This run uses the ASAP7 PDK with modified .lib files. The gates' delay, capacitance and power values were changed, so the results differ from those of the original ASAP7. The other PDK files (.lef, .gds, wire RC) are unchanged.

[src/rtl/cmos_frame_writer_pkg.sv]
// cmos_pkg: shared types, default geometry and counter-width helpers for
// the CMOS frame writer slice.
package cmos_pkg;

    // Frame writer FSM states
    typedef enum logic [1:0] {
        IDLE     = 2'd0,
        WAIT_SOF = 2'd1,
        ACTIVE   = 2'd2,
        DROP     = 2'd3
    } cmos_state_e;

    // Default geometry and pixel width
    localparam int H_DISP_DEF = 640;
    localparam int V_DISP_DEF = 480;
    localparam int DW_DEF     = 16;

    // Width of the pixel-in-line counter: must hold the value H_DISP
    function automatic int x_cnt_w(input int h_disp);
        return (h_disp < 1) ? 1 : $clog2(h_disp + 1);
    endfunction

    // Width of the line-in-frame counter: must hold the value V_DISP
    function automatic int y_cnt_w(input int v_disp);
        return (v_disp < 1) ? 1 : $clog2(v_disp + 1);
    endfunction

endpackage

[src/rtl/cmos_frame_writer_if.sv]
// SDRAM write-FIFO side of the CMOS frame writer: write strobe, data,
// base-address reload pulse and the FIFO full back-pressure flag.
interface cmos_frame_writer_if
    import cmos_pkg::*;
#(
    parameter int DW = DW_DEF
);
    logic          oWR_EN;
    logic [DW-1:0] oWR_DATA;
    logic          oWR_LOAD;
    logic          iWR_FULL;

    modport master (
        output oWR_EN,
        output oWR_DATA,
        output oWR_LOAD,
        input  iWR_FULL
    );

    modport slave (
        input  oWR_EN,
        input  oWR_DATA,
        input  oWR_LOAD,
        output iWR_FULL
    );
endinterface

[src/rtl/cmos_frame_writer_fps_meter.sv]
// cmos_fps_meter: counts good-frame pulses over a one-second window of
// CLK_HZ cycles and publishes the count (saturated at 255) at window end.
module cmos_fps_meter #(
    parameter int CLK_HZ = 24_000_000
) (
    input  logic       iCLK,
    input  logic       iRST_N,
    input  logic       iFRAME_DONE,
    output logic [7:0] oFPS
);
    localparam int WW = (CLK_HZ > 1) ? $clog2(CLK_HZ) : 1;
    localparam logic [WW-1:0] WIN_END = WW'(CLK_HZ - 1);

    logic [WW-1:0] win_r;
    logic [7:0]    cnt_r;
    logic [7:0]    cnt_inc_s;

    // Saturating frame count including this cycle's pulse
    always_comb begin
        if (iFRAME_DONE && (cnt_r != 8'hFF)) begin
            cnt_inc_s = cnt_r + 8'd1;
        end else begin
            cnt_inc_s = cnt_r;
        end
    end

    // One-second window: publish the count at the last cycle and restart
    always_ff @(posedge iCLK or negedge iRST_N) begin
        if (!iRST_N) begin
            win_r <= {WW{1'b0}};
            cnt_r <= 8'd0;
            oFPS  <= 8'd0;
        end else if (win_r == WIN_END) begin
            win_r <= {WW{1'b0}};
            cnt_r <= 8'd0;
            oFPS  <= cnt_inc_s;
        end else begin
            win_r <= win_r + WW'(1);
            cnt_r <= cnt_inc_s;
        end
    end
endmodule

[src/rtl/cmos_frame_writer.sv]
// cmos_frame_writer: forwards only complete, aligned RGB565 frames from the
// CMOS capture stream into the SDRAM write FIFO. Counts X/Y against the
// configured geometry, flags short/long lines, bad frames and FIFO overflow.
// Optional FPS meter is built when CMOS_FPS_EN is defined.
module cmos_frame_writer
    import cmos_pkg::*;
#(
    parameter int H_DISP = H_DISP_DEF,
    parameter int V_DISP = V_DISP_DEF,
    parameter int DW     = DW_DEF,
    parameter int CLK_HZ = 24_000_000
) (
    input  logic                iCLK,
    input  logic                iRST_N,
    input  logic [DW-1:0]       iPIX_DATA,
    input  logic                iPIX_VLD,
    input  logic                iHREF,
    input  logic                iFRAME_VLD,
    input  logic                iERR_CLR,
    cmos_frame_writer_if.master wr,
    output logic                oFRAME_DONE,
    output logic                oFRAME_ERR,
    output logic                oLINE_ERR,
    output logic                oOVF,
    output logic [7:0]          oFPS
);
    localparam int XW = x_cnt_w(H_DISP);
    localparam int YW = y_cnt_w(V_DISP);
    localparam logic [XW-1:0] X_MAX = XW'(H_DISP);
    localparam logic [YW-1:0] Y_MAX = YW'(V_DISP);

    cmos_state_e   state_r;
    logic          href_r;
    logic          fvld_r;
    logic [XW-1:0] x_cnt_r;
    logic [YW-1:0] y_cnt_r;
    logic          line_long_r;   // more than H_DISP pixels seen on this line
    logic          bad_r;         // current frame already known to be bad

    logic          href_fall_s;
    logic          fvld_rise_s;
    logic          fvld_fall_s;
    logic          in_frame_s;
    logic          active_s;
    logic          ovf_evt_s;
    logic          wr_s;
    logic [XW-1:0] x_after_s;
    logic          long_after_s;
    logic          line_end_s;
    logic          line_err_evt_s;
    logic          extra_line_s;
    logic [YW-1:0] y_after_s;
    logic          bad_after_s;
    logic          frame_end_s;
    logic          frame_good_s;

    // Edge detection, pixel counting and line/frame verdicts for this cycle.
    // A pixel arriving with the HREF fall is counted before the line check,
    // and the line check feeds the frame verdict of the same cycle.
    always_comb begin
        href_fall_s  = href_r & ~iHREF;
        fvld_rise_s  = ~fvld_r & iFRAME_VLD;
        fvld_fall_s  = fvld_r & ~iFRAME_VLD;
        in_frame_s   = (state_r == ACTIVE) || (state_r == DROP);
        active_s     = (state_r == ACTIVE);
        ovf_evt_s    = active_s & iPIX_VLD & wr.iWR_FULL;
        wr_s         = active_s & iPIX_VLD & ~wr.iWR_FULL &
                       (x_cnt_r < X_MAX) & (y_cnt_r < Y_MAX);
        x_after_s    = x_cnt_r;
        long_after_s = line_long_r;
        if (in_frame_s && iPIX_VLD) begin
            if (x_cnt_r == X_MAX) begin
                long_after_s = 1'b1;
            end else begin
                x_after_s = x_cnt_r + XW'(1);
            end
        end else begin
            x_after_s = x_cnt_r;
        end
        line_end_s     = in_frame_s & href_fall_s;
        line_err_evt_s = line_end_s & ((x_after_s != X_MAX) | long_after_s);
        extra_line_s   = line_end_s & (y_cnt_r == Y_MAX);
        if (line_end_s && (y_cnt_r != Y_MAX)) begin
            y_after_s = y_cnt_r + YW'(1);
        end else begin
            y_after_s = y_cnt_r;
        end
        bad_after_s  = bad_r | line_err_evt_s | ovf_evt_s | extra_line_s;
        frame_end_s  = in_frame_s & fvld_fall_s;
        frame_good_s = (y_after_s == Y_MAX) & ~bad_after_s;
    end

    // Frame FSM, counters, FIFO write port and status outputs
    always_ff @(posedge iCLK or negedge iRST_N) begin
        if (!iRST_N) begin
            state_r     <= IDLE;
            href_r      <= 1'b0;
            fvld_r      <= 1'b0;
            x_cnt_r     <= {XW{1'b0}};
            y_cnt_r     <= {YW{1'b0}};
            line_long_r <= 1'b0;
            bad_r       <= 1'b0;
            wr.oWR_EN   <= 1'b0;
            wr.oWR_DATA <= {DW{1'b0}};
            wr.oWR_LOAD <= 1'b0;
            oFRAME_DONE <= 1'b0;
            oFRAME_ERR  <= 1'b0;
            oLINE_ERR   <= 1'b0;
            oOVF        <= 1'b0;
        end else begin
            href_r      <= iHREF;
            fvld_r      <= iFRAME_VLD;
            wr.oWR_EN   <= wr_s;
            wr.oWR_LOAD <= 1'b0;
            oFRAME_DONE <= 1'b0;
            oFRAME_ERR  <= 1'b0;
            if (wr_s) begin
                wr.oWR_DATA <= iPIX_DATA;
            end
            // A new error beats a clear in the same cycle
            if (line_err_evt_s) begin
                oLINE_ERR <= 1'b1;
            end else if (iERR_CLR) begin
                oLINE_ERR <= 1'b0;
            end
            if (ovf_evt_s) begin
                oOVF <= 1'b1;
            end else if (iERR_CLR) begin
                oOVF <= 1'b0;
            end
            case (state_r)
                IDLE: begin
                    // Never start mid-frame: wait for vertical blank first
                    if (!iFRAME_VLD) begin
                        state_r <= WAIT_SOF;
                    end
                end
                WAIT_SOF: begin
                    if (fvld_rise_s) begin
                        state_r     <= ACTIVE;
                        wr.oWR_LOAD <= 1'b1;
                        x_cnt_r     <= {XW{1'b0}};
                        y_cnt_r     <= {YW{1'b0}};
                        line_long_r <= 1'b0;
                        bad_r       <= 1'b0;
                    end
                end
                ACTIVE, DROP: begin
                    x_cnt_r     <= line_end_s ? {XW{1'b0}} : x_after_s;
                    line_long_r <= line_end_s ? 1'b0 : long_after_s;
                    y_cnt_r     <= y_after_s;
                    bad_r       <= bad_after_s;
                    if (frame_end_s) begin
                        state_r <= WAIT_SOF;
                        if (frame_good_s) begin
                            oFRAME_DONE <= 1'b1;
                        end else begin
                            oFRAME_ERR <= 1'b1;
                        end
                    end else if (ovf_evt_s) begin
                        state_r <= DROP;
                    end
                end
                default: begin
                    state_r <= IDLE;
                end
            endcase
        end
    end

`ifdef CMOS_FPS_EN
    cmos_fps_meter #(
        .CLK_HZ (CLK_HZ)
    ) u_fps_meter (
        .iCLK        (iCLK),
        .iRST_N      (iRST_N),
        .iFRAME_DONE (oFRAME_DONE),
        .oFPS        (oFPS)
    );
`else
    assign oFPS = 8'd0;
    // CLK_HZ only sizes the FPS window; without the meter nothing is built
    if (CLK_HZ > 0) begin : g_no_fps_meter
    end
`endif

endmodule

[src/flat_wrapper.sv]
// flat-port wrapper written by rule: the top's interface ports become plain ports
module cmos_frame_writer_flat import cmos_pkg::*;
#(
    parameter int H_DISP = H_DISP_DEF,
    parameter int V_DISP = V_DISP_DEF,
    parameter int DW     = DW_DEF,
    parameter int CLK_HZ = 24_000_000
)
  (iCLK, iRST_N, iPIX_DATA, iPIX_VLD, iHREF, iFRAME_VLD, iERR_CLR, oFRAME_DONE, oFRAME_ERR, oLINE_ERR, oOVF, oFPS, wr_oWR_EN, wr_oWR_DATA, wr_oWR_LOAD, wr_iWR_FULL);
  cmos_frame_writer_if #(.DW(DW)) wr_i ();
  input  logic iCLK;
  input  logic iRST_N;
  input  logic [DW-1:0] iPIX_DATA;
  input  logic iPIX_VLD;
  input  logic iHREF;
  input  logic iFRAME_VLD;
  input  logic iERR_CLR;
  output logic oFRAME_DONE;
  output logic oFRAME_ERR;
  output logic oLINE_ERR;
  output logic oOVF;
  output logic [7:0] oFPS;
  output wire logic [$bits(wr_i.oWR_EN)-1:0] wr_oWR_EN;
  output wire logic [$bits(wr_i.oWR_DATA)-1:0] wr_oWR_DATA;
  output wire logic [$bits(wr_i.oWR_LOAD)-1:0] wr_oWR_LOAD;
  input wire logic [$bits(wr_i.iWR_FULL)-1:0] wr_iWR_FULL;
  assign wr_oWR_EN = wr_i.oWR_EN;
  assign wr_oWR_DATA = wr_i.oWR_DATA;
  assign wr_oWR_LOAD = wr_i.oWR_LOAD;
  assign wr_i.iWR_FULL = wr_iWR_FULL;
  cmos_frame_writer #(.H_DISP(H_DISP), .V_DISP(V_DISP), .DW(DW), .CLK_HZ(CLK_HZ)) u_core (.iCLK(iCLK), .iRST_N(iRST_N), .iPIX_DATA(iPIX_DATA), .iPIX_VLD(iPIX_VLD), .iHREF(iHREF), .iFRAME_VLD(iFRAME_VLD), .iERR_CLR(iERR_CLR), .wr(wr_i), .oFRAME_DONE(oFRAME_DONE), .oFRAME_ERR(oFRAME_ERR), .oLINE_ERR(oLINE_ERR), .oOVF(oOVF), .oFPS(oFPS));
endmodule
[config.mk]
export PLATFORM = asap7
export DESIGN_NAME = cmos_frame_writer_flat
export DESIGN_NICKNAME = d
export VERILOG_FILES = /design/src/rtl/cmos_frame_writer_pkg.sv /design/src/rtl/cmos_frame_writer_if.sv /design/src/rtl/cmos_frame_writer_fps_meter.sv /design/src/rtl/cmos_frame_writer.sv /design/src/flat_wrapper.sv
export SDC_FILE = /design/constraint.sdc
export NUM_CORES = 1
export LEC_CHECK = 0
export ABC_AREA = 1
export ABC_CLOCK_PERIOD_IN_PS = 380
export BUFFER_PORTS_ARGS = -buffer_cell BUFx3_ASAP7_75t_R
export CORE_MARGIN = 2
export CORE_UTILIZATION = 60
export CORNER = TC
export DETAILED_ROUTE_END_ITERATION = 8
export GPL_ROUTABILITY_DRIVEN = 0
export GPL_TIMING_DRIVEN = 0
export HOLD_SLACK_MARGIN = 3.0
export PLACE_DENSITY = 0.85
export SLEW_MARGIN = 20
export SYNTH_ARGS = -nofsm -noshare
export SYNTH_HDL_FRONTEND = slang
export SYNTH_SLANG_ARGS = --single-unit
export TC_NLDM_LIB_FILES = /design/modified/asap7sc7p5t_AO_RVT_TT_nldm_211120.lib /design/modified/asap7sc7p5t_INVBUF_RVT_TT_nldm_220122.lib /design/modified/asap7sc7p5t_OA_RVT_TT_nldm_211120.lib /design/modified/asap7sc7p5t_SIMPLE_RVT_TT_nldm_211120.lib /design/modified/asap7sc7p5t_SEQ_RVT_TT_nldm_220123.lib
[constraint.sdc]
# times in ps, capacitances in fF
create_clock -name iCLK -period 380 [get_ports iCLK]
set_input_delay 57 -clock iCLK [delete_from_list [all_inputs] [get_ports iCLK]]
set_output_delay 57 -clock iCLK [all_outputs]
set_load 2 [all_outputs]
[asap7_excerpts/config.mk]
# Some lines of asap7/config.mk
# A value set with ?= is a default, which the design's own settings replace.
export DONT_USE_CELLS          = *x1p*_ASAP7* *xp*_ASAP7*
export DONT_USE_CELLS          += SDF* ICG*
export PLACE_DENSITY ?= 0.60
export MIN_ROUTING_LAYER       ?= M2
export MIN_CLK_ROUTING_LAYER   ?= M4
export MAX_ROUTING_LAYER       ?= M7
[asap7_excerpts/tech.lef]
# Some lines of asap7/lef/asap7_tech_1x_201209.lef
LAYER M2
  TYPE ROUTING ;
  DIRECTION HORIZONTAL ;
  WIDTH 0.018 ;
  PITCH 0.045 0.036 ;
END M2
LAYER M3
  TYPE ROUTING ;
  DIRECTION VERTICAL ;
  PITCH 0.036 ;
  WIDTH 0.018 ;
END M3
LAYER M4
  TYPE ROUTING ;
  DIRECTION HORIZONTAL ;
  PITCH 0.048 ;
  WIDTH 0.024 ;
END M4
LAYER M5
  TYPE ROUTING ;
  DIRECTION VERTICAL ;
  PITCH 0.048 ;
  WIDTH 0.024 ;
END M5
LAYER M6
  TYPE ROUTING ;
  DIRECTION HORIZONTAL ;
  PITCH 0.064 ;
  WIDTH 0.032 ;
END M6
LAYER M7
  TYPE ROUTING ;
  DIRECTION VERTICAL ;
  PITCH 0.064 ;
  WIDTH 0.032 ;
  TYPE ROUTING ;
  DIRECTION VERTICAL ;
END M7
# Some lines of asap7/lef/asap7sc7p5t_28_R_1x_220121a.lef
SITE asap7sc7p5t
  CLASS CORE ;
  SIZE 0.054 BY 0.270 ;
END asap7sc7p5t
[asap7_excerpts/setRC.tcl]
# Some lines of asap7/setRC.tcl
# Resistance in kohm and capacitance in fF, per um of wire. Final timing uses extracted values instead.
set_layer_rc -layer M2 -resistance 4.62311E-02 -capacitance 1.84542E-01
set_layer_rc -layer M3 -resistance 3.63251E-02 -capacitance 1.53955E-01
set_layer_rc -layer M4 -resistance 2.03083E-02 -capacitance 1.89434E-01
set_layer_rc -layer M5 -resistance 1.93005E-02 -capacitance 1.71593E-01
set_layer_rc -layer M6 -resistance 1.18619E-02 -capacitance 1.76146E-01
set_layer_rc -layer M7 -resistance 1.25311E-02 -capacitance 1.47030E-01
set_wire_rc -signal -resistance 3.23151E-02 -capacitance 1.73323E-01
set_wire_rc -clock -resistance 5.13971E-02 -capacitance 1.44549E-01
[asap7_excerpts/modified/cells.lib]
/* Modified .lib (not the original ASAP7 values) */
/* Excerpt of the modified library that the flow read. It holds, for a selection of cell families,
   the type with the most instances after synthesis (run 1). It also covers part of the worst setup
   path after layout (run 1). Delay tables are given for some arcs of that path, cut to the rows and
   columns near its slews and loads. Of an arc's conditions, only those that set its delay on the
   path are kept. The other tables are samples, cut to their first index points. Units and nominal
   conditions, the same in each file, are given once. Other cells, attributes and tables are
   omitted. */
/* /design/modified/asap7sc7p5t_AO_RVT_TT_nldm_211120.lib (modified) */
library (asap7sc7p5t_AO_RVT_TT_nldm_211120) {
  delay_model : table_lookup;
  capacitive_load_unit (1,ff);
  leakage_power_unit : "1pW";
  time_unit : "1ps";
  voltage_unit : "1V";
  nom_voltage : 0.7;
  lu_table_template (delay_template_7x7_x1) {
    variable_1 : input_net_transition;
    variable_2 : total_output_net_capacitance;
  }
  cell (AO21x1_ASAP7_75t_R) {
    area : 0.08748;
    leakage_power () {
      value : 133.466;
    }
    pin (Y) {
      direction : output;
      function : "(A1 * A2) + (B)";
      timing () {
        related_pin : "B";
        timing_sense : positive_unate;
        timing_type : combinational;
        when : "(!A1 * A2)";
        cell_rise (delay_template_7x7_x1) {
          index_1 ("5, 10");
          index_2 ("0.72, 1.44");
          values ( \
            "7.28824, 8.92313", \
            "8.22274, 9.86081" \
          );
        }
      }
    }
    pin (A1) {
      direction : input;
      capacitance : 0.539344;
      rise_capacitance : 0.539344;
      fall_capacitance : 0.531055;
    }
    pin (A2) {
      direction : input;
      capacitance : 0.552919;
      rise_capacitance : 0.552919;
      fall_capacitance : 0.552522;
    }
    pin (B) {
      direction : input;
      capacitance : 0.553615;
      rise_capacitance : 0.547575;
      fall_capacitance : 0.553615;
    }
  }
}
/* /design/modified/asap7sc7p5t_INVBUF_RVT_TT_nldm_220122.lib (modified) */
library (asap7sc7p5t_INVBUF_RVT_TT_nldm_211120) {
  lu_table_template (delay_template_7x7_x1) {
    variable_1 : input_net_transition;
    variable_2 : total_output_net_capacitance;
  }
  power_lut_template (power_template_7x7_x1) {
    variable_1 : input_transition_time;
    variable_2 : total_output_net_capacitance;
  }
  cell (BUFx2_ASAP7_75t_R) {
    area : 0.0729;
    leakage_power () {
      value : 244.203;
    }
    pin (Y) {
      direction : output;
      function : "A";
      timing () {
        related_pin : "A";
        timing_sense : positive_unate;
        timing_type : combinational;
        cell_rise (delay_template_7x7_x1) {
          index_1 ("10, 20, 40");
          index_2 ("5.76, 11.52");
          values ( \
            "19.8666, 27.9219", \
            "22.0746, 30.1279", \
            "25.986, 34.0738" \
          );
        }
      }
    }
    pin (A) {
      direction : input;
      capacitance : 0.507565;
      rise_capacitance : 0.507565;
      fall_capacitance : 0.507518;
    }
  }
  cell (INVx1_ASAP7_75t_R) {
    area : 0.04374;
    leakage_power () {
      value : 68.5528;
    }
    pin (Y) {
      direction : output;
      function : "!A";
      timing () {
        related_pin : "A";
        timing_sense : negative_unate;
        timing_type : combinational;
        cell_rise (delay_template_7x7_x1) {
          index_1 ("5, 10, 20");
          index_2 ("0.72, 1.44, 2.88");
          values ( \
            "4.62779, 6.59364, 10.4356", \
            "5.82857, 7.78265, 11.5996", \
            "7.76744, 10.23, 14.1803" \
          );
        }
      }
      internal_power () {
        related_pin : "A";
        rise_power (power_template_7x7_x1) {
          index_1 ("5, 10");
          index_2 ("0.72, 1.44");
          values ( \
            "0.18358, 0.188383", \
            "0.175518, 0.180049" \
          );
        }
      }
    }
    pin (A) {
      direction : input;
      capacitance : 0.681921;
      rise_capacitance : 0.681921;
      fall_capacitance : 0.681612;
    }
  }
}
/* /design/modified/asap7sc7p5t_OA_RVT_TT_nldm_211120.lib (modified) */
library (asap7sc7p5t_OA_RVT_TT_nldm_211120) {
  lu_table_template (delay_template_7x7_x1) {
    variable_1 : input_net_transition;
    variable_2 : total_output_net_capacitance;
  }
  cell (OAI21x1_ASAP7_75t_R) {
    area : 0.11664;
    leakage_power () {
      value : 187.714;
    }
    pin (Y) {
      direction : output;
      function : "(!A1 * !A2) + (!B)";
      timing () {
        related_pin : "A1";
        timing_sense : negative_unate;
        timing_type : combinational;
        cell_rise (delay_template_7x7_x1) {
          index_1 ("5, 10");
          index_2 ("0.72, 1.44");
          values ( \
            "8.26528, 10.5451", \
            "9.47888, 11.7816" \
          );
        }
      }
    }
    pin (A1) {
      direction : input;
      capacitance : 1.21252;
      rise_capacitance : 1.21252;
      fall_capacitance : 1.19578;
    }
    pin (A2) {
      direction : input;
      capacitance : 1.03822;
      rise_capacitance : 1.03822;
      fall_capacitance : 1.03814;
    }
    pin (B) {
      direction : input;
      capacitance : 1.36325;
      rise_capacitance : 1.36092;
      fall_capacitance : 1.36325;
    }
  }
}
/* /design/modified/asap7sc7p5t_SIMPLE_RVT_TT_nldm_211120.lib (modified) */
library (asap7sc7p5t_SIMPLE_RVT_TT_nldm_211120) {
  lu_table_template (delay_template_7x7_x1) {
    variable_1 : input_net_transition;
    variable_2 : total_output_net_capacitance;
  }
  power_lut_template (power_template_7x7_x1) {
    variable_1 : input_transition_time;
    variable_2 : total_output_net_capacitance;
  }
  cell (AND2x2_ASAP7_75t_R) {
    area : 0.08748;
    leakage_power () {
      value : 239.658;
    }
    pin (Y) {
      direction : output;
      function : "(A * B)";
      timing () {
        related_pin : "B";
        timing_sense : positive_unate;
        timing_type : combinational;
        cell_rise (delay_template_7x7_x1) {
          index_1 ("20, 40, 80");
          index_2 ("1.44, 2.88");
          values ( \
            "19.2721, 22.1351", \
            "23.3485, 26.2815", \
            "28.7402, 31.7052" \
          );
        }
      }
    }
    pin (A) {
      direction : input;
      capacitance : 0.488159;
      rise_capacitance : 0.488159;
      fall_capacitance : 0.474804;
    }
    pin (B) {
      direction : input;
      capacitance : 0.531585;
      rise_capacitance : 0.531285;
      fall_capacitance : 0.531585;
    }
  }
  cell (NAND2x1_ASAP7_75t_R) {
    area : 0.08748;
    leakage_power () {
      value : 91.2355;
    }
    pin (Y) {
      direction : output;
      function : "(!A) + (!B)";
      timing () {
        related_pin : "B";
        timing_sense : negative_unate;
        timing_type : combinational;
        cell_rise (delay_template_7x7_x1) {
          index_1 ("10, 20, 40");
          index_2 ("2.88, 5.76, 11.52");
          values ( \
            "10.4733, 16.8257, 29.3654", \
            "12.4583, 18.7827, 31.3977", \
            "16.4374, 22.9989, 35.531" \
          );
        }
      }
      internal_power () {
        related_pin : "B";
        rise_power (power_template_7x7_x1) {
          index_1 ("5, 10");
          index_2 ("0.72, 1.44, 2.88");
          values ( \
            "0.288904, 0.300396, 0.309704", \
            "0.277538, 0.286542, 0.296957" \
          );
        }
      }
    }
    pin (A) {
      direction : input;
      capacitance : 0.970379;
      rise_capacitance : 0.970379;
      fall_capacitance : 0.934892;
    }
    pin (B) {
      direction : input;
      capacitance : 0.970524;
      rise_capacitance : 0.969066;
      fall_capacitance : 0.970524;
    }
  }
  cell (NOR2x1_ASAP7_75t_R) {
    area : 0.08748;
    leakage_power () {
      value : 88.6278;
    }
    pin (Y) {
      direction : output;
      function : "(!A * !B)";
      timing () {
        related_pin : "B";
        timing_sense : negative_unate;
        timing_type : combinational;
        cell_fall (delay_template_7x7_x1) {
          index_1 ("10, 20, 40");
          index_2 ("0.72, 1.44");
          values ( \
            "8.24541, 10.5029", \
            "10.6307, 13.499", \
            "13.9033, 17.8127" \
          );
        }
      }
    }
    pin (A) {
      direction : input;
      capacitance : 0.911238;
      rise_capacitance : 0.877006;
      fall_capacitance : 0.911238;
    }
    pin (B) {
      direction : input;
      capacitance : 0.925634;
      rise_capacitance : 0.925634;
      fall_capacitance : 0.923386;
    }
  }
  cell (OR3x1_ASAP7_75t_R) {
    area : 0.08748;
    leakage_power () {
      value : 153.119;
    }
    pin (Y) {
      direction : output;
      function : "(A) + (B) + (C)";
      timing () {
        related_pin : "A";
        timing_sense : positive_unate;
        timing_type : combinational;
        cell_rise (delay_template_7x7_x1) {
          index_1 ("5, 10, 20");
          index_2 ("0.72, 1.44, 2.88");
          values ( \
            "13.7038, 16.8559, 22.8461", \
            "15.4298, 18.5759, 24.5756", \
            "18.3911, 21.5448, 27.5511" \
          );
        }
      }
    }
    pin (A) {
      direction : input;
      capacitance : 0.609254;
      rise_capacitance : 0.609254;
      fall_capacitance : 0.607094;
    }
    pin (B) {
      direction : input;
      capacitance : 0.569654;
      rise_capacitance : 0.557995;
      fall_capacitance : 0.569654;
    }
    pin (C) {
      direction : input;
      capacitance : 0.569948;
      rise_capacitance : 0.557202;
      fall_capacitance : 0.569948;
    }
  }
  cell (TIEHIx1_ASAP7_75t_R) {
    area : 0.04374;
    leakage_power () {
      value : 1.44677;
    }
    pin (H) {
      direction : output;
      function : "1";
    }
  }
  cell (XOR2x2_ASAP7_75t_R) {
    area : 0.16038;
    leakage_power () {
      value : 461.839;
    }
    pin (Y) {
      direction : output;
      function : "(A * !B) + (!A * B)";
      timing () {
        related_pin : "A";
        timing_sense : positive_unate;
        timing_type : combinational;
        when : "!B";
        cell_rise (delay_template_7x7_x1) {
          index_1 ("5, 10");
          index_2 ("1.44, 2.88");
          values ( \
            "16.798, 19.6469", \
            "17.6777, 20.5247" \
          );
        }
      }
    }
    pin (A) {
      direction : input;
      capacitance : 0.884004;
      rise_capacitance : 0.805581;
      fall_capacitance : 0.884004;
    }
    pin (B) {
      direction : input;
      capacitance : 0.93315;
      rise_capacitance : 0.93315;
      fall_capacitance : 0.925764;
    }
  }
}
/* /design/modified/asap7sc7p5t_SEQ_RVT_TT_nldm_220123.lib (modified) */
library (asap7sc7p5t_SEQ_RVT_TT_nldm_220123) {
  lu_table_template (delay_template_7x7) {
    variable_1 : input_net_transition;
    variable_2 : total_output_net_capacitance;
  }
  power_lut_template (passive_power_template_7x1) {
    variable_1 : input_transition_time;
  }
  cell (DFFASRHQNx1_ASAP7_75t_R) {
    area : 0.37908;
    leakage_power () {
      value : 551.14;
    }
    pin (QN) {
      direction : output;
      function : "IQN";
      timing () {
        related_pin : "CLK";
        timing_sense : non_unate;
        timing_type : rising_edge;
        cell_fall (delay_template_7x7) {
          index_1 ("20, 40, 80");
          index_2 ("1.44, 2.88, 5.76, 11.52");
          values ( \
            "44.2518, 50.6143, 60.0164, 75.1513", \
            "48.2173, 54.5817, 63.9866, 79.1322", \
            "53.9701, 60.3363, 69.7437, 84.8918" \
          );
        }
      }
    }
    pin (CLK) {
      direction : input;
      capacitance : 0.384206;
      rise_capacitance : 0.384206;
      fall_capacitance : 0.38271;
      internal_power () {
        when : "(!D * !RESETN * !SETN * !QN)";
        rise_power (passive_power_template_7x1) {
          index_1 ("5, 10");
          values ( \
            "0.38717, 0.382957" \
          );
        }
      }
    }
    pin (D) {
      direction : input;
      capacitance : 0.466194;
      rise_capacitance : 0.466194;
      fall_capacitance : 0.463767;
    }
    pin (RESETN) {
      direction : input;
      capacitance : 0.614026;
      rise_capacitance : 0.614026;
      fall_capacitance : 0.611979;
    }
    pin (SETN) {
      direction : input;
      capacitance : 0.895944;
      rise_capacitance : 0.894109;
      fall_capacitance : 0.895944;
    }
    ff (IQN,IQNN) {
      clear : "!SETN";
      clocked_on : "CLK";
      next_state : "!D";
      preset : "!RESETN";
    }
  }
}
# results with the modified .lib
Word level (Yosys, flattened, before mapping)
Index checks and enable logic that the tools add are counted.
{ "totals": {"regBits": 47, "in_bits": 23, "word_cells": 91} }
{ "op_classes": {"n_addsub": 2, "order_cmp": 2, "n_eq_ne": 11, "muxes": 30, "bitwise_logic": 22, "n_reduce_logical": 10} }
{ "ops": {"columns": ["cell", "n"], "rows": [
  ["two-way mux 10 bit", 4],
  ["one-hot mux 10 bit (2 select lines)", 1],
  ["equality test 9 bit (second input constant)", 2],
  ["two-way mux 9 bit", 2],
  ["one-hot mux 9 bit (2 select lines)", 1],
  ["two-way mux 1 bit", 15],
  ["AND 1 bit", 13],
  ["adder 10 x 1 -> 10 bit (second input constant)", 1],
  ["equality test 10 bit (second input constant)", 1],
  ["< comparator 10 bit (second input constant)", 1],
  ["inequality test 10 bit (second input constant)", 1],
  ["adder 9 x 1 -> 9 bit (second input constant)", 1],
  ["< comparator 9 bit (second input constant)", 1],
  ["inequality test 9 bit (second input constant)", 1],
  ["two-way mux 2 bit", 4],
  ["one-hot mux 2 bit (3 select lines)", 1],
  ["nonzero test 2 bit", 3],
  ["inverter 1 bit", 5],
  ["equality test 2 bit (second input constant)", 2],
  ["OR 1 bit", 4],
  ["one-hot mux 1 bit (2 select lines)", 2],
  ["inequality test 3 x 1 -> 1 bit (second input constant)", 1],
  ["AND reduction 3 bit", 1],
  ["equality test 2 x 1 -> 1 bit (second input constant)", 1],
  ["7 further kinds", 8]
]} }

Longest topological paths before layout
Gate-level depths: netlist (run 1).
{ "depth": {"depth_word": 15, "mapped_depth": 14, "depth_no_buf": 13} }

Worst setup path before layout (run 1)
No wires, ideal clock.
{ "synth_path": {"path_type": "register to register", "startpoint": "register u_core.y_cnt_r[5]", "endpoint": "register, netlist name u_core.wr.oWR_DATA[10]", "setup_ps": 12.7, "arrival_ps": 168.3, "path_slack_ps": 199.0, "stages_incl_launch_ff": 8, "n_path_buf": 1, "synth_period_minus_slack_ps": 181.0, "path_cell_list": "DFFASRHQNx1 > INVx1 > AND3x1 > NOR2x1 > NAND2x1 > BUFx2 > AND2x2 > AO21x1"} }
{ "synth_between": {"elab_chain_len": 2} }
{ "synth_lines": {"columns": ["element", "line_no", "text"], "rows": [
  ["from (decl)", "cmos_frame_writer.sv:36", "logic [YW-1:0] y_cnt_r;"],
  ["from (signal assigned)", "cmos_frame_writer.sv:100", "y_cnt_r <= {YW{1'b0}};"],
  ["from (signal assigned)", "cmos_frame_writer.sv:143", "y_cnt_r <= {YW{1'b0}};"],
  ["from (signal assigned)", "cmos_frame_writer.sv:151", "y_cnt_r <= y_after_s;"],
  ["< comparator 9 bit", "cmos_frame_writer.sv:68", "(x_cnt_r < X_MAX) & (y_cnt_r < Y_MAX);"],
  ["AND 1 bit", "cmos_frame_writer.sv:68", null]
]} }
Every way passes these cells.
A chain may end at the register's enable or synchronous reset.

Final worst setup path (run 1)
{ "layout_path": {"startpoint": "register u_core.y_cnt_r[7]", "endpoint": "register, netlist name u_core.wr.oWR_DATA[15]"} }
{ "layout_between": {"elab_chain_len": 2} }
{ "layout_lines": {"columns": ["element", "line_no"], "rows": [
  ["< comparator 9 bit", "cmos_frame_writer.sv:68"],
  ["AND 1 bit", "cmos_frame_writer.sv:68"]
]} }
Every way passes these cells.

Cells and area after synthesis (run 1), for the excerpt's cell types
{ "synth_cell_usage": {"columns": ["cell_type", "n", "area_um2"], "rows": [
  ["INVx1", 61, 2.668],
  ["DFFASRHQNx1", 47, 17.817],
  ["NAND2x1", 30, 2.624],
  ["AO21x1", 28, 2.449],
  ["BUFx2", 27, 1.968],
  ["AND2x2", 18, 1.575],
  ["NOR2x1", 16, 1.400],
  ["OAI21x1", 6, 0.700],
  ["XOR2x2", 3, 0.481],
  ["OR3x1", 2, 0.175],
  ["TIEHIx1", 1, 0.044],
  ["other types (18)", 72, 9.739],
  ["total", 311, 41.640]
]} }

Slew, load and delay along the final worst setup path (run 1)
Loads are pin plus wire capacitance. Wire resistance can move a delay away from a plain table lookup.
{ "layout_launch": {"path_type": "register to register", "launch_clk_at_ps": 36.3} }
{ "layout_path_arcs": {"columns": ["cell_type", "arc", "edges", "wire_delay_in_ps", "input_transition_ps", "fanout", "load_cap_fF", "cell_delay_ps"], "rows": [
  ["DFFASRHQNx1", "CLK -> QN", "rise -> fall", 0.0, 26.8, 4, 3.74, 54.5],
  ["NOR2x1", "B -> Y", "fall -> rise", 0.6, 31.9, 3, 2.74, 22.3],
  ["AND3x1", "A -> Y", "rise -> rise", 0.1, 29.6, 2, 2.52, 29.5],
  ["NOR2x1", "B -> Y", "rise -> fall", 0.3, 23.1, 1, 1.25, 13.3],
  ["NAND2x1", "B -> Y", "fall -> rise", 0.2, 13.5, 8, 6.34, 18.0],
  ["BUFx2", "A -> Y", "rise -> rise", 0.7, 36.1, 10, 6.55, 26.0],
  ["AND2x2", "B -> Y", "rise -> rise", 1.0, 24.1, 1, 0.79, 18.8],
  ["AO21x1", "B -> Y", "rise -> rise", 0.1, 7.3, 1, 0.55, 7.3]
]} }
{ "layout_path_end": {"arrival_ps": 229.0, "required_time_ps": 406.7, "path_slack_ps": 177.7} }

# results with the modified .lib
==> impl_metrics.tcl, run 1 <==
set metrics [dict create \
    synth-simple-area-share 0.241 \
    grt_pass1_vias 2722 \
    final_cell_mix "61 x INVx1, 47 x DFFASRHQNx1, 47 x TIEHIx1, 44 x BUFx3, 32 x BUFx2" \
    fin_crit_sh 0.532 \
    drive_gt1_frac 0.291 \
    htree_levels 2 \
    cts_tree "done" \
    path_common_cell "NOR2x1" \
    synthArstFlopShare 1.00 \
    yosysWarnings 1 \
    layout_setup_ws_ps 178 \
    period_needed_ps 202 \
    syn-mean-instance-area_um2 0.134 \
    clk_path_buf_depth 2 \
    final_max_slew_viol_count 0 \
    finalSetupTns_ps 0 \
    routedWlPerCell_um 1.60 \
    outcome "finished clean" \
    numClockSinks 47 \
    worstHoldStart "iHREF" \
    crit_family "simple AND/OR/NAND/NOR gates" \
    die-width_um 12.3 \
    cp-start-kind "register" \
    arrival_ps 229 \
    num_vias 2786 \
    n_fill_cell 346 \
    antenna_left 0 \
    ys_ff_latch 47 \
    dp_hpwl_um 617 \
    die_area_um2 152 \
    synthCells 311 \
    clkLatencyLatePin_ps 38 \
    leakage_uw 0.0530 \
    std_cell_rows 30 \
    initial_core_util 0.622 \
    synthesis.area_um2 41.6 \
    synth_comb_area_leader "simple AND/OR/NAND/NOR gates" \
    first_iter_violations 58 \
    ios 53 \
    cts_hold_buffers 0 \
    die_h_um 12.3 \
    port_buffers 44 \
    totalWireLength_um 760 \
    p_per_area_nw_per_um2 13700 \
    vdd_drop_max_v 0.00372 \
    fmax_mhz 4940 \
    synth_fa_ha_area_frac 0 \
    viasPerCell 5.85 \
    nets 438 \
    ys.flop_type "DFFASRHQNx1" \
    antennaDiodeCount 0 \
    cp_max_fo 10 \
    finalSetupViolations 0 \
    cp_num_buf_inv 1 \
    root_buffer "BUFx2" \
    cp_slowest_stage_delay_ps 55 \
    cts_made_buffers 5 \
    grt_overflow_total 0 \
    slew-limit-headroom 0.735 \
    grt_pass1_wl_um 1250 \
    final_common_cell "INVx1" \
    first_pass_iters 4 \
    worst_slew_pin_slew_ps 84.9 \
    area_growth_pct 20.7 \
    critical_path_class "register to register" \
    cp_cell_sequence "NOR2x1 > AND3x1 > NOR2x1 > NAND2x1 > BUFx2 > AND2x2 > AO21x1" \
    cts_setup_buffers 0 \
    cts-resized-gates 0 \
    rsz0062_at_grt "false" \
    yosys.cell_types.count 29 \
    fin_skew_ps 4.40 \
    required_ps 407 \
    grt_max_degree 48 \
    final-hold-violation-count 0 \
    route.detailed.drc 0 \
    synth_xor_area_frac 0.0116 \
    synth-compound-area-share 0.189 \
    critPathCaptureType "register" \
    cap_viol_max_count 0 \
    holdCritPathClass "input port to register" \
    cp-startpoint "u_core.y_cnt_r[7]$_DFFE_PN0P_" \
    yosysSeqAreaShare 0.428 \
    grt_usage 0.0620 \
    clk_pin_slew_ps 27 \
    cpMaxStageDelayCell "DFFASRHQNx1" \
    dp_slack_ps 181 \
    core_um2 66.9 \
    r2r_start "u_core.y_cnt_r[7]$_DFFE_PN0P_" \
]
## cell usage after synthesis (all sizes together) (4+ instances only)
cell type	number	area, µm²
AO32	13	1.52
AOI21	12	1.40
NOR2	19	1.84
AND3	4	0.350
BUF	28	2.23
NAND3	17	3.25
AO22	4	0.525
OAI21	6	0.700
NAND2	31	2.77
INV	68	3.11
AO21	28	2.45
DFFASRHQN	47	17.8
AND2	18	1.57
## state kept, by name, indices dropped and copies added, names as in the netlist
name and flops:
u_core.wr.oWR_DATA 16, u_core.x_cnt_r 10, u_core.y_cnt_r 9, u_core.state_r 2
u_core.bad_r 1, u_core.fvld_r 1, u_core.href_r 1, u_core.line_long_r 1
u_core.oFRAME_DONE 1, u_core.oFRAME_ERR 1, u_core.oLINE_ERR 1, u_core.oOVF 1
u_core.wr.oWR_EN 1, u_core.wr.oWR_LOAD 1
## where the power goes
group          internal, µW  switching (µW)
clock                  27.8            43.7
combinational           175             159
sequential              256            24.6
total                   459             228
## area by class of cell
cell class / count / area, µm² / share of cell area
Multi-Input combinational cell: 166 / 18.4 / 0.366
Sequential cell: 47 / 17.8 / 0.354
Timing Repair Buffer: 44 / 3.85 / 0.0766
Inverter: 68 / 3.11 / 0.0618
Tie cell: 55 / 2.41 / 0.0479
Buffer: 28 / 2.23 / 0.0444
Tap cell: 60 / 1.75 / 0.0348
Clock buffer: 6 / 0.569 / 0.0113
Clock inverter: 2 / 0.146 / 0.00290
## stage by stage
stage	std cells	hold slack, ps	area, µm²	power, µW	utilization
after global routing	476	13.8	50.3	711	0.751
final	476	18.1	50.3	687	0.751
after floorplan	364	42.2	44.0	548	-
after CTS	476	16.7	50.3	690	0.751
after detailed placement	468	44.1	49.6	623	0.741
after global placement	468	43.9	49.6	618	0.741
## per-layer routing
layer,routed length [µm],GRT usage,part of all wire
M6,0,0,0
M5,53,0.0262,0.070
M3,388,0.130,0.51
M4,68,0.0179,0.089
M7,0,0,0
M2,249,0.128,0.33
## cells by family after synthesis
group / after synthesis
flip-flops: 47
other: 2
XOR/XNOR: 3
buffers and inverters: 96
AO/OA/AOI/OAI: 71
AND/OR/NAND/NOR: 92
## path summary, 6_finish.rpt
kind	cells after the start	slack (ps)	end
setup / recovery	7	178	u_core.wr.oWR_DATA[15]$_DFFE_PN0P_
hold / removal	1	18	u_core.href_r$_DFF_PN0_
setup reg to reg	7	178	u_core.wr.oWR_DATA[15]$_DFFE_PN0P_
hold reg to reg	2	43	u_core.oLINE_ERR$_DFFE_PN0P_
max in group asynchronous	1	327	u_core.x_cnt_r[6]$_DFFE_PN0P_
min in group asynchronous	1	28	u_core.wr.oWR_DATA[13]$_DFFE_PN0P_
No activity file was read; power rests on OpenSTA's default activity.
==> run 2: changes to the inputs <==
- ABC_AREA: 1 -> 0
- ABC_CLOCK_PERIOD_IN_PS: 380 -> 197
- CORE_UTILIZATION: 60 -> 57
- PLACE_DENSITY: 0.85 -> 0.82
- clock period: 380 -> 197 ps (I/O delays scaled with it)
# results with the modified .lib
==> run 2 against run 1 <==
Effect of this change:
- the run now ends with setup timing unresolved
- area after synthesis is 6.5% lower
- die area is 1.1% lower
- sequential power is 91% higher
- hold slack worse by 11 ps
- critical path type unchanged
- critical endpoint is now u_core.oFRAME_DONE$_DFF_PN0_
- largest power group unchanged
- highest routed layer unchanged
==> impl_metrics.tcl, run 2 <==
set metrics [dict create \
    outcome "finished with violations" \
    violations "setup timing" \
    first_iter_violations 87 \
    leakage_uw 0.0734 \
    vdd_drop_max_v 0.00674 \
    clk_pin_slew_ps 32 \
    yosysTopAreaCellShare 0.458 \
    cpMaxStageDelayCell "OR5x1" \
    htree_levels 2 \
    rsz0062_at_grt "true" \
    antennaDiodeCount 0 \
    drive_gt1_frac 0.413 \
    dp_hpwl_um 583 \
    yosysSeqAreaShare 0.458 \
    slew-limit-headroom 0.720 \
    die-width_um 12.3 \
    multi_input_area_um2 18.3 \
    syn-mean-instance-area_um2 0.139 \
    port_buffers 44 \
    top_regs "u_core.wr.oWR_DATA x16, u_core.x_cnt_r x10, u_core.y_cnt_r x9" \
    synthCells 280 \
    route.detailed.drc 0 \
    routedWlPerCell_um 1.80 \
    ys.flop_type "DFFASRHQNx1" \
    fin_crit_sh 1.34 \
    layout_setup_ws_ps -66.7 \
    period_needed_ps 264 \
    dp_slack_ps -75.3 \
    antenna_left 0 \
    synthArstFlopShare 1.00 \
    cp_max_fo 2 \
    critPathCaptureType "register" \
    final_cell_mix "80 x BUFx3, 47 x DFFASRHQNx1, 47 x TIEHIx1, 42 x BUFx2, 34 x INVx1" \
    grt_overflow_total 0 \
    root_buffer "BUFx2" \
    yosys-top-cells-count "47 x DFFASRHQNx1, 35 x INVx1, 30 x AO21x1" \
    die_h_um 12.3 \
    grt_max_degree 48 \
    final-hold-violation-count 0 \
    final_max_slew_viol_count 0 \
    cp-start-kind "register" \
    numClockSinks 47 \
    nets 467 \
    whs_ps 7.20 \
    yosys.cell_types.count 34 \
    area_growth_pct 39.7 \
    std_cell_rows 30 \
    grt_usage 0.0709 \
    finalSetupTns_ps -279 \
    regMostFlops "u_core.wr.oWR_DATA" \
    yosysWarnings 1 \
    register_area_um2 17.8 \
    cap_viol_max_count 0 \
    grt_pass1_wl_um 1420 \
    fin_skew_ps 5.59 \
    cp_cell_sequence "OR5x1 > OR5x1 > XNOR2x1 > OR4x1 > INVx1 > AND4x2" \
    worst_slew_pin_slew_ps 89.5 \
    cp_num_buf_inv 1 \
    core_um2 66.5 \
    yosysMostFrequentCell "DFFASRHQNx1" \
    ys_ff_latch 47 \
    ios 53 \
    synthTopCellsByArea "DFFASRHQNx1 46%, AO21x1 6.7%, NOR2x1 5.2%, BUFx2 5.1%, INVx1 3.9%" \
    num_vias 3186 \
    p_per_area_nw_per_um2 22900 \
    final_util 0.818 \
    required_ps 222 \
    critical_path_class "register to register" \
    clkLatencyLatePin_ps 39 \
    arrival_ps 288 \
    die_area_um2 150 \
    crit_family "simple AND/OR/NAND/NOR gates" \
    totalWireLength_um 907 \
    final_common_cell "BUFx3" \
    grt_pass1_vias 2887 \
    viasPerCell 6.31 \
    fmax_mhz 3790 \
    cp_slowest_stage_delay_ps 55 \
    holdCritPathClass "input port to register" \
    path_common_cell "OR5x1" \
    cts_tree "done" \
    n_fill_cell 282 \
    synthesis.area_um2 38.9 \
    yosys.area.top_type "DFFASRHQNx1" \
    cts_made_buffers 5 \
    largest_register_ffs 16 \
    finalSetupViolations 15 \
    power.total_uw 1250 \
    initial_core_util 0.586 \
    first_pass_iters 4 \
    clk_path_buf_depth 2 \
]
run 2: logic make-up (layout without fill, tap and decap cells):
family	count (synthesis)	in the layout	synth area share
xor+xnor	6	6	0.0251
flops	47	47	0.458
other cells	2	55	0.00225
compound gates	69	69	0.191
simple gates	93	93	0.232
buf+inv	63	175	0.0921
run 2: metrics by stage:
stage	std cells	cell area, µm²
after detailed placement	437	47.4
after global routing	505	54.4
after global placement	437	47.4
final	505	54.4
after CTS	497	53.5
after floorplan	333	41.8
run 2: layout make-up:
type | instances | share of cell area
tap | 60 | 0.0322
multi-input combinational | 168 | 0.337
sequential | 47 | 0.327
tie | 55 | 0.0442
clock inverter | 3 | 0.00429
timing repair buffer | 110 | 0.183
buffer | 22 | 0.0362
inverter | 35 | 0.0287
clock buffer | 5 | 0.00670
run 2: worst paths after layout:
path,from,to,slack [ps],cells after the start
max,u_core.href_r$_DFF_PN0_,u_core.oFRAME_DONE$_DFF_PN0_,-67,6
min,iERR_CLR,u_core.oLINE_ERR$_DFFE_PN0P_,7,3
max reg2reg,u_core.href_r$_DFF_PN0_,u_core.oFRAME_DONE$_DFF_PN0_,-67,6
min reg2reg,u_core.oOVF$_DFFE_PN0P_,u_core.oOVF$_DFFE_PN0P_,39,1
max in group asynchronous,iRST_N,u_core.x_cnt_r[8]$_DFFE_PN0P_,160,2
min in group asynchronous,iRST_N,u_core.wr.oWR_DATA[8]$_DFFE_PN0P_,12,2
run 2: layer usage:
metal / track usage / up-vias / wire [µm]
M5: 0.0160 / 0 / 24
M2: 0.169 / 1714 / 336
M6: 0 / 0 / 0
M1: - / 1212 / -
M3: 0.141 / 236 / 442
M7: 0 / - / 0
M4: 0.0185 / 24 / 104
run 2: power by group:
part	total [µW]	leakage (µW)	internal (µW)	switching, µW
Clock	123	0.000953	36.1	87.1
Combinational	587	0.0582	330	257
Sequential	537	0.0143	482	55.0
run 2: timing repair:
item                                   in CTS  in global routing
setup buffers                              33                 14
endpoints found under the hold margin      21                 10
pin swaps                                  25                 27
gates cloned                                1                  1
gates resized for setup                    29                 11
setup endpoints to repair                  31                 36
hold buffers                               20                  2
run 2: tightest hold or removal path, stage by stage:
cell     delay (ps)
BUFx2            10
BUFx3            12
OAI22x1           6
==> run 3: changes to the inputs <==
- CELL_PAD_IN_SITES_DETAIL_PLACEMENT: unset -> 0
- CELL_PAD_IN_SITES_GLOBAL_PLACEMENT: unset -> 1
- CORE_UTILIZATION: 57 -> 45
# results with the modified .lib
==> run 3 against run 2 <==
Effect of this change:
- the flow still finishes with violations (setup timing)
- worst setup slack got worse by 1.8 ps
- sequential cell count stayed put
- final cell count shrank 3.4%
- maximum frequency is 0.69% lower
- highest routed layer unchanged
- clock power is 26% higher
- first-iteration DRC count down 34%
- critical path depth is 1 higher
- sequential power increased by 0.7%
==> impl_metrics.tcl, run 3 (same netlist as run 2, synthesis figures left out) <==
set metrics [dict create \
    rsz0062_at_grt "true" \
    std_cell_rows 33 \
    grt_pass1_wl_um 1380 \
    ios 53 \
    clk_pin_slew_ps 28 \
    arrival_ps 290 \
    final_cell_mix "64 x BUFx3, 47 x DFFASRHQNx1, 47 x TIEHIx1, 44 x BUFx2, 34 x INVx1" \
    placed_cell_area_um2 47.5 \
    first_iter_violations 57 \
    port_buffers 44 \
    grt_usage 0.0577 \
    ff2ff_path_depth 7 \
    antennaDiodeCount 0 \
    p_per_area_nw_per_um2 23500 \
    initial_core_util 0.473 \
    top_regs "u_core.wr.oWR_DATA x16, u_core.x_cnt_r x10, u_core.y_cnt_r x9" \
    period_needed_ps 265 \
    hold_depth 3 \
    root_buffer "BUFx2" \
    dp_hpwl_um 607 \
    whs_ps 7.15 \
    required_ps 222 \
    core_um2 82.3 \
    cp-start-kind "register" \
    final_util 0.633 \
    numClockSinks 47 \
    die_area_um2 177 \
    r2r_end "u_core.oFRAME_DONE$_DFF_PN0_" \
    cpMaxStageDelayCell "OR5x1" \
    cap_viol_max_count 0 \
    route.detailed.drc 0 \
    cp_slowest_stage_delay_ps 50 \
    nets 444 \
    finalSetupViolations 29 \
    die-width_um 13.3 \
    holdCritPathClass "input port to register" \
    grt_overflow_total 0 \
    worst_slew_pin_slew_ps 95.8 \
    violations "setup timing" \
    clkLatencyLatePin_ps 38 \
    routedWlPerCell_um 1.73 \
    final_max_slew_viol_count 0 \
    fin_skew_ps 3.87 \
    worstHoldStart "iERR_CLR" \
    slew-limit-headroom 0.701 \
    viasPerCell 6.11 \
    largest_register_ffs 16 \
    critical_path_class "register to register" \
    critPathCaptureType "register" \
    grt_max_degree 48 \
    regMostFlops "u_core.wr.oWR_DATA" \
    clk_path_buf_depth 2 \
    r2r_setup_slack_ps -68 \
    hold_end "u_core.oLINE_ERR$_DFFE_PN0P_" \
    htree_levels 2 \
    final_cell_area_um2 52.1 \
    cts_made_buffers 5 \
    cts_tree "done" \
    first_pass_iters 3 \
    vdd_drop_max_v 0.00753 \
    dp_slack_ps -76.5 \
    layout_setup_ws_ps -68.5 \
    drive_gt1_frac 0.382 \
    fmax_mhz 3770 \
    cp_cell_sequence "OR5x1 > BUFx3 > OR5x1 > XNOR2x1 > OR4x1 > INVx1 > AND4x2" \
    leakage_uw 0.0640 \
    antenna_left 0 \
    final_common_cell "BUFx3" \
    outcome "finished with violations" \
    finalSetupTns_ps -461 \
    grt_pass1_vias 2746 \
    die_h_um 13.3 \
    fin_crit_sh 1.35 \
    cp_max_fo 2 \
    path_common_cell "OR5x1" \
    r2r_start "u_core.state_r[1]$_DFFE_PN0P_" \
    final-hold-violation-count 0 \
    area_growth_pct 33.7 \
    num_vias 2982 \
    totalWireLength_um 845 \
]
==> run 3: what timing repair did <==
| item | CTS | global route |
|---|---|---|
| setup endpoints to repair | 32 | 37 |
| pin swaps | 12 | 14 |
| setup buffers | 16 | 7 |
| hold endpoints to repair | 22 | 1 |
| resized for setup | 13 | 5 |
| hold buffers | 21 | 1 |
==> run 3: per-stage QoR <==
stage	instances	power [µW]
after CTS	485	1220
after floorplan	333	910
after global placement	443	1040
after global routing	488	1270
final	488	1220
after detailed placement	443	1040
==> run 3: area by class of cell <==
type	count	area, µm²
repair buffers	86	7.38
multi-input cells	168	18.3
clock buffers	7	0.773
fillers	456	30.2
inverters	35	1.56
tie cells	55	2.41
plain buffers	23	1.85
well taps	66	1.92
clock inverters	1	0.0875
flip-flops and latches	47	17.8
==> run 3: worst max path at each step <==
stage | from | to | slack (ps) | cells past startpoint
after global placement | u_core.y_cnt_r[1]$_DFFE_PN0P_ | u_core.oFRAME_DONE$_DFF_PN0_ | -77 | 7
final | u_core.state_r[1]$_DFFE_PN0P_ | u_core.oFRAME_DONE$_DFF_PN0_ | -68 | 7
after CTS | u_core.state_r[1]$_DFFE_PN0P_ | u_core.oFRAME_DONE$_DFF_PN0_ | -73 | 7
after floorplan | u_core.y_cnt_r[1]$_DFFE_PN0P_ | u_core.oFRAME_DONE$_DFF_PN0_ | -66 | 7
after global routing | u_core.state_r[1]$_DFFE_PN0P_ | u_core.oFRAME_DONE$_DFF_PN0_ | -76 | 7
after detailed placement | u_core.y_cnt_r[1]$_DFFE_PN0P_ | u_core.oFRAME_DONE$_DFF_PN0_ | -76 | 7
==> run 3: worst max-delay path, delay by kind of cell, from the launching register on <==
kind	cells	cell delay (ps)
AND/OR/NAND/NOR	4	159
buffers and inverters	2	24
XOR/XNOR	1	20
flip-flops	1	48
==> run 3: power breakdown <==
group	total [µW]	internal [µW]	switching (µW)
Combinational	528	292	236
Sequential	541	483	58.3
Clock	155	72.1	82.5
Total	1220	847	377
==> run 3: metal layers <==
metal  routed length, µm  GRT usage  vias to the layer above
M5                    18     0.0141                        0
M6                     0          0                        0
M3                   391      0.110                      151
M7                     0          0                        -
M1                     -          -                     1165
M4                    64     0.0157                       21
M2                   370      0.141                     1645
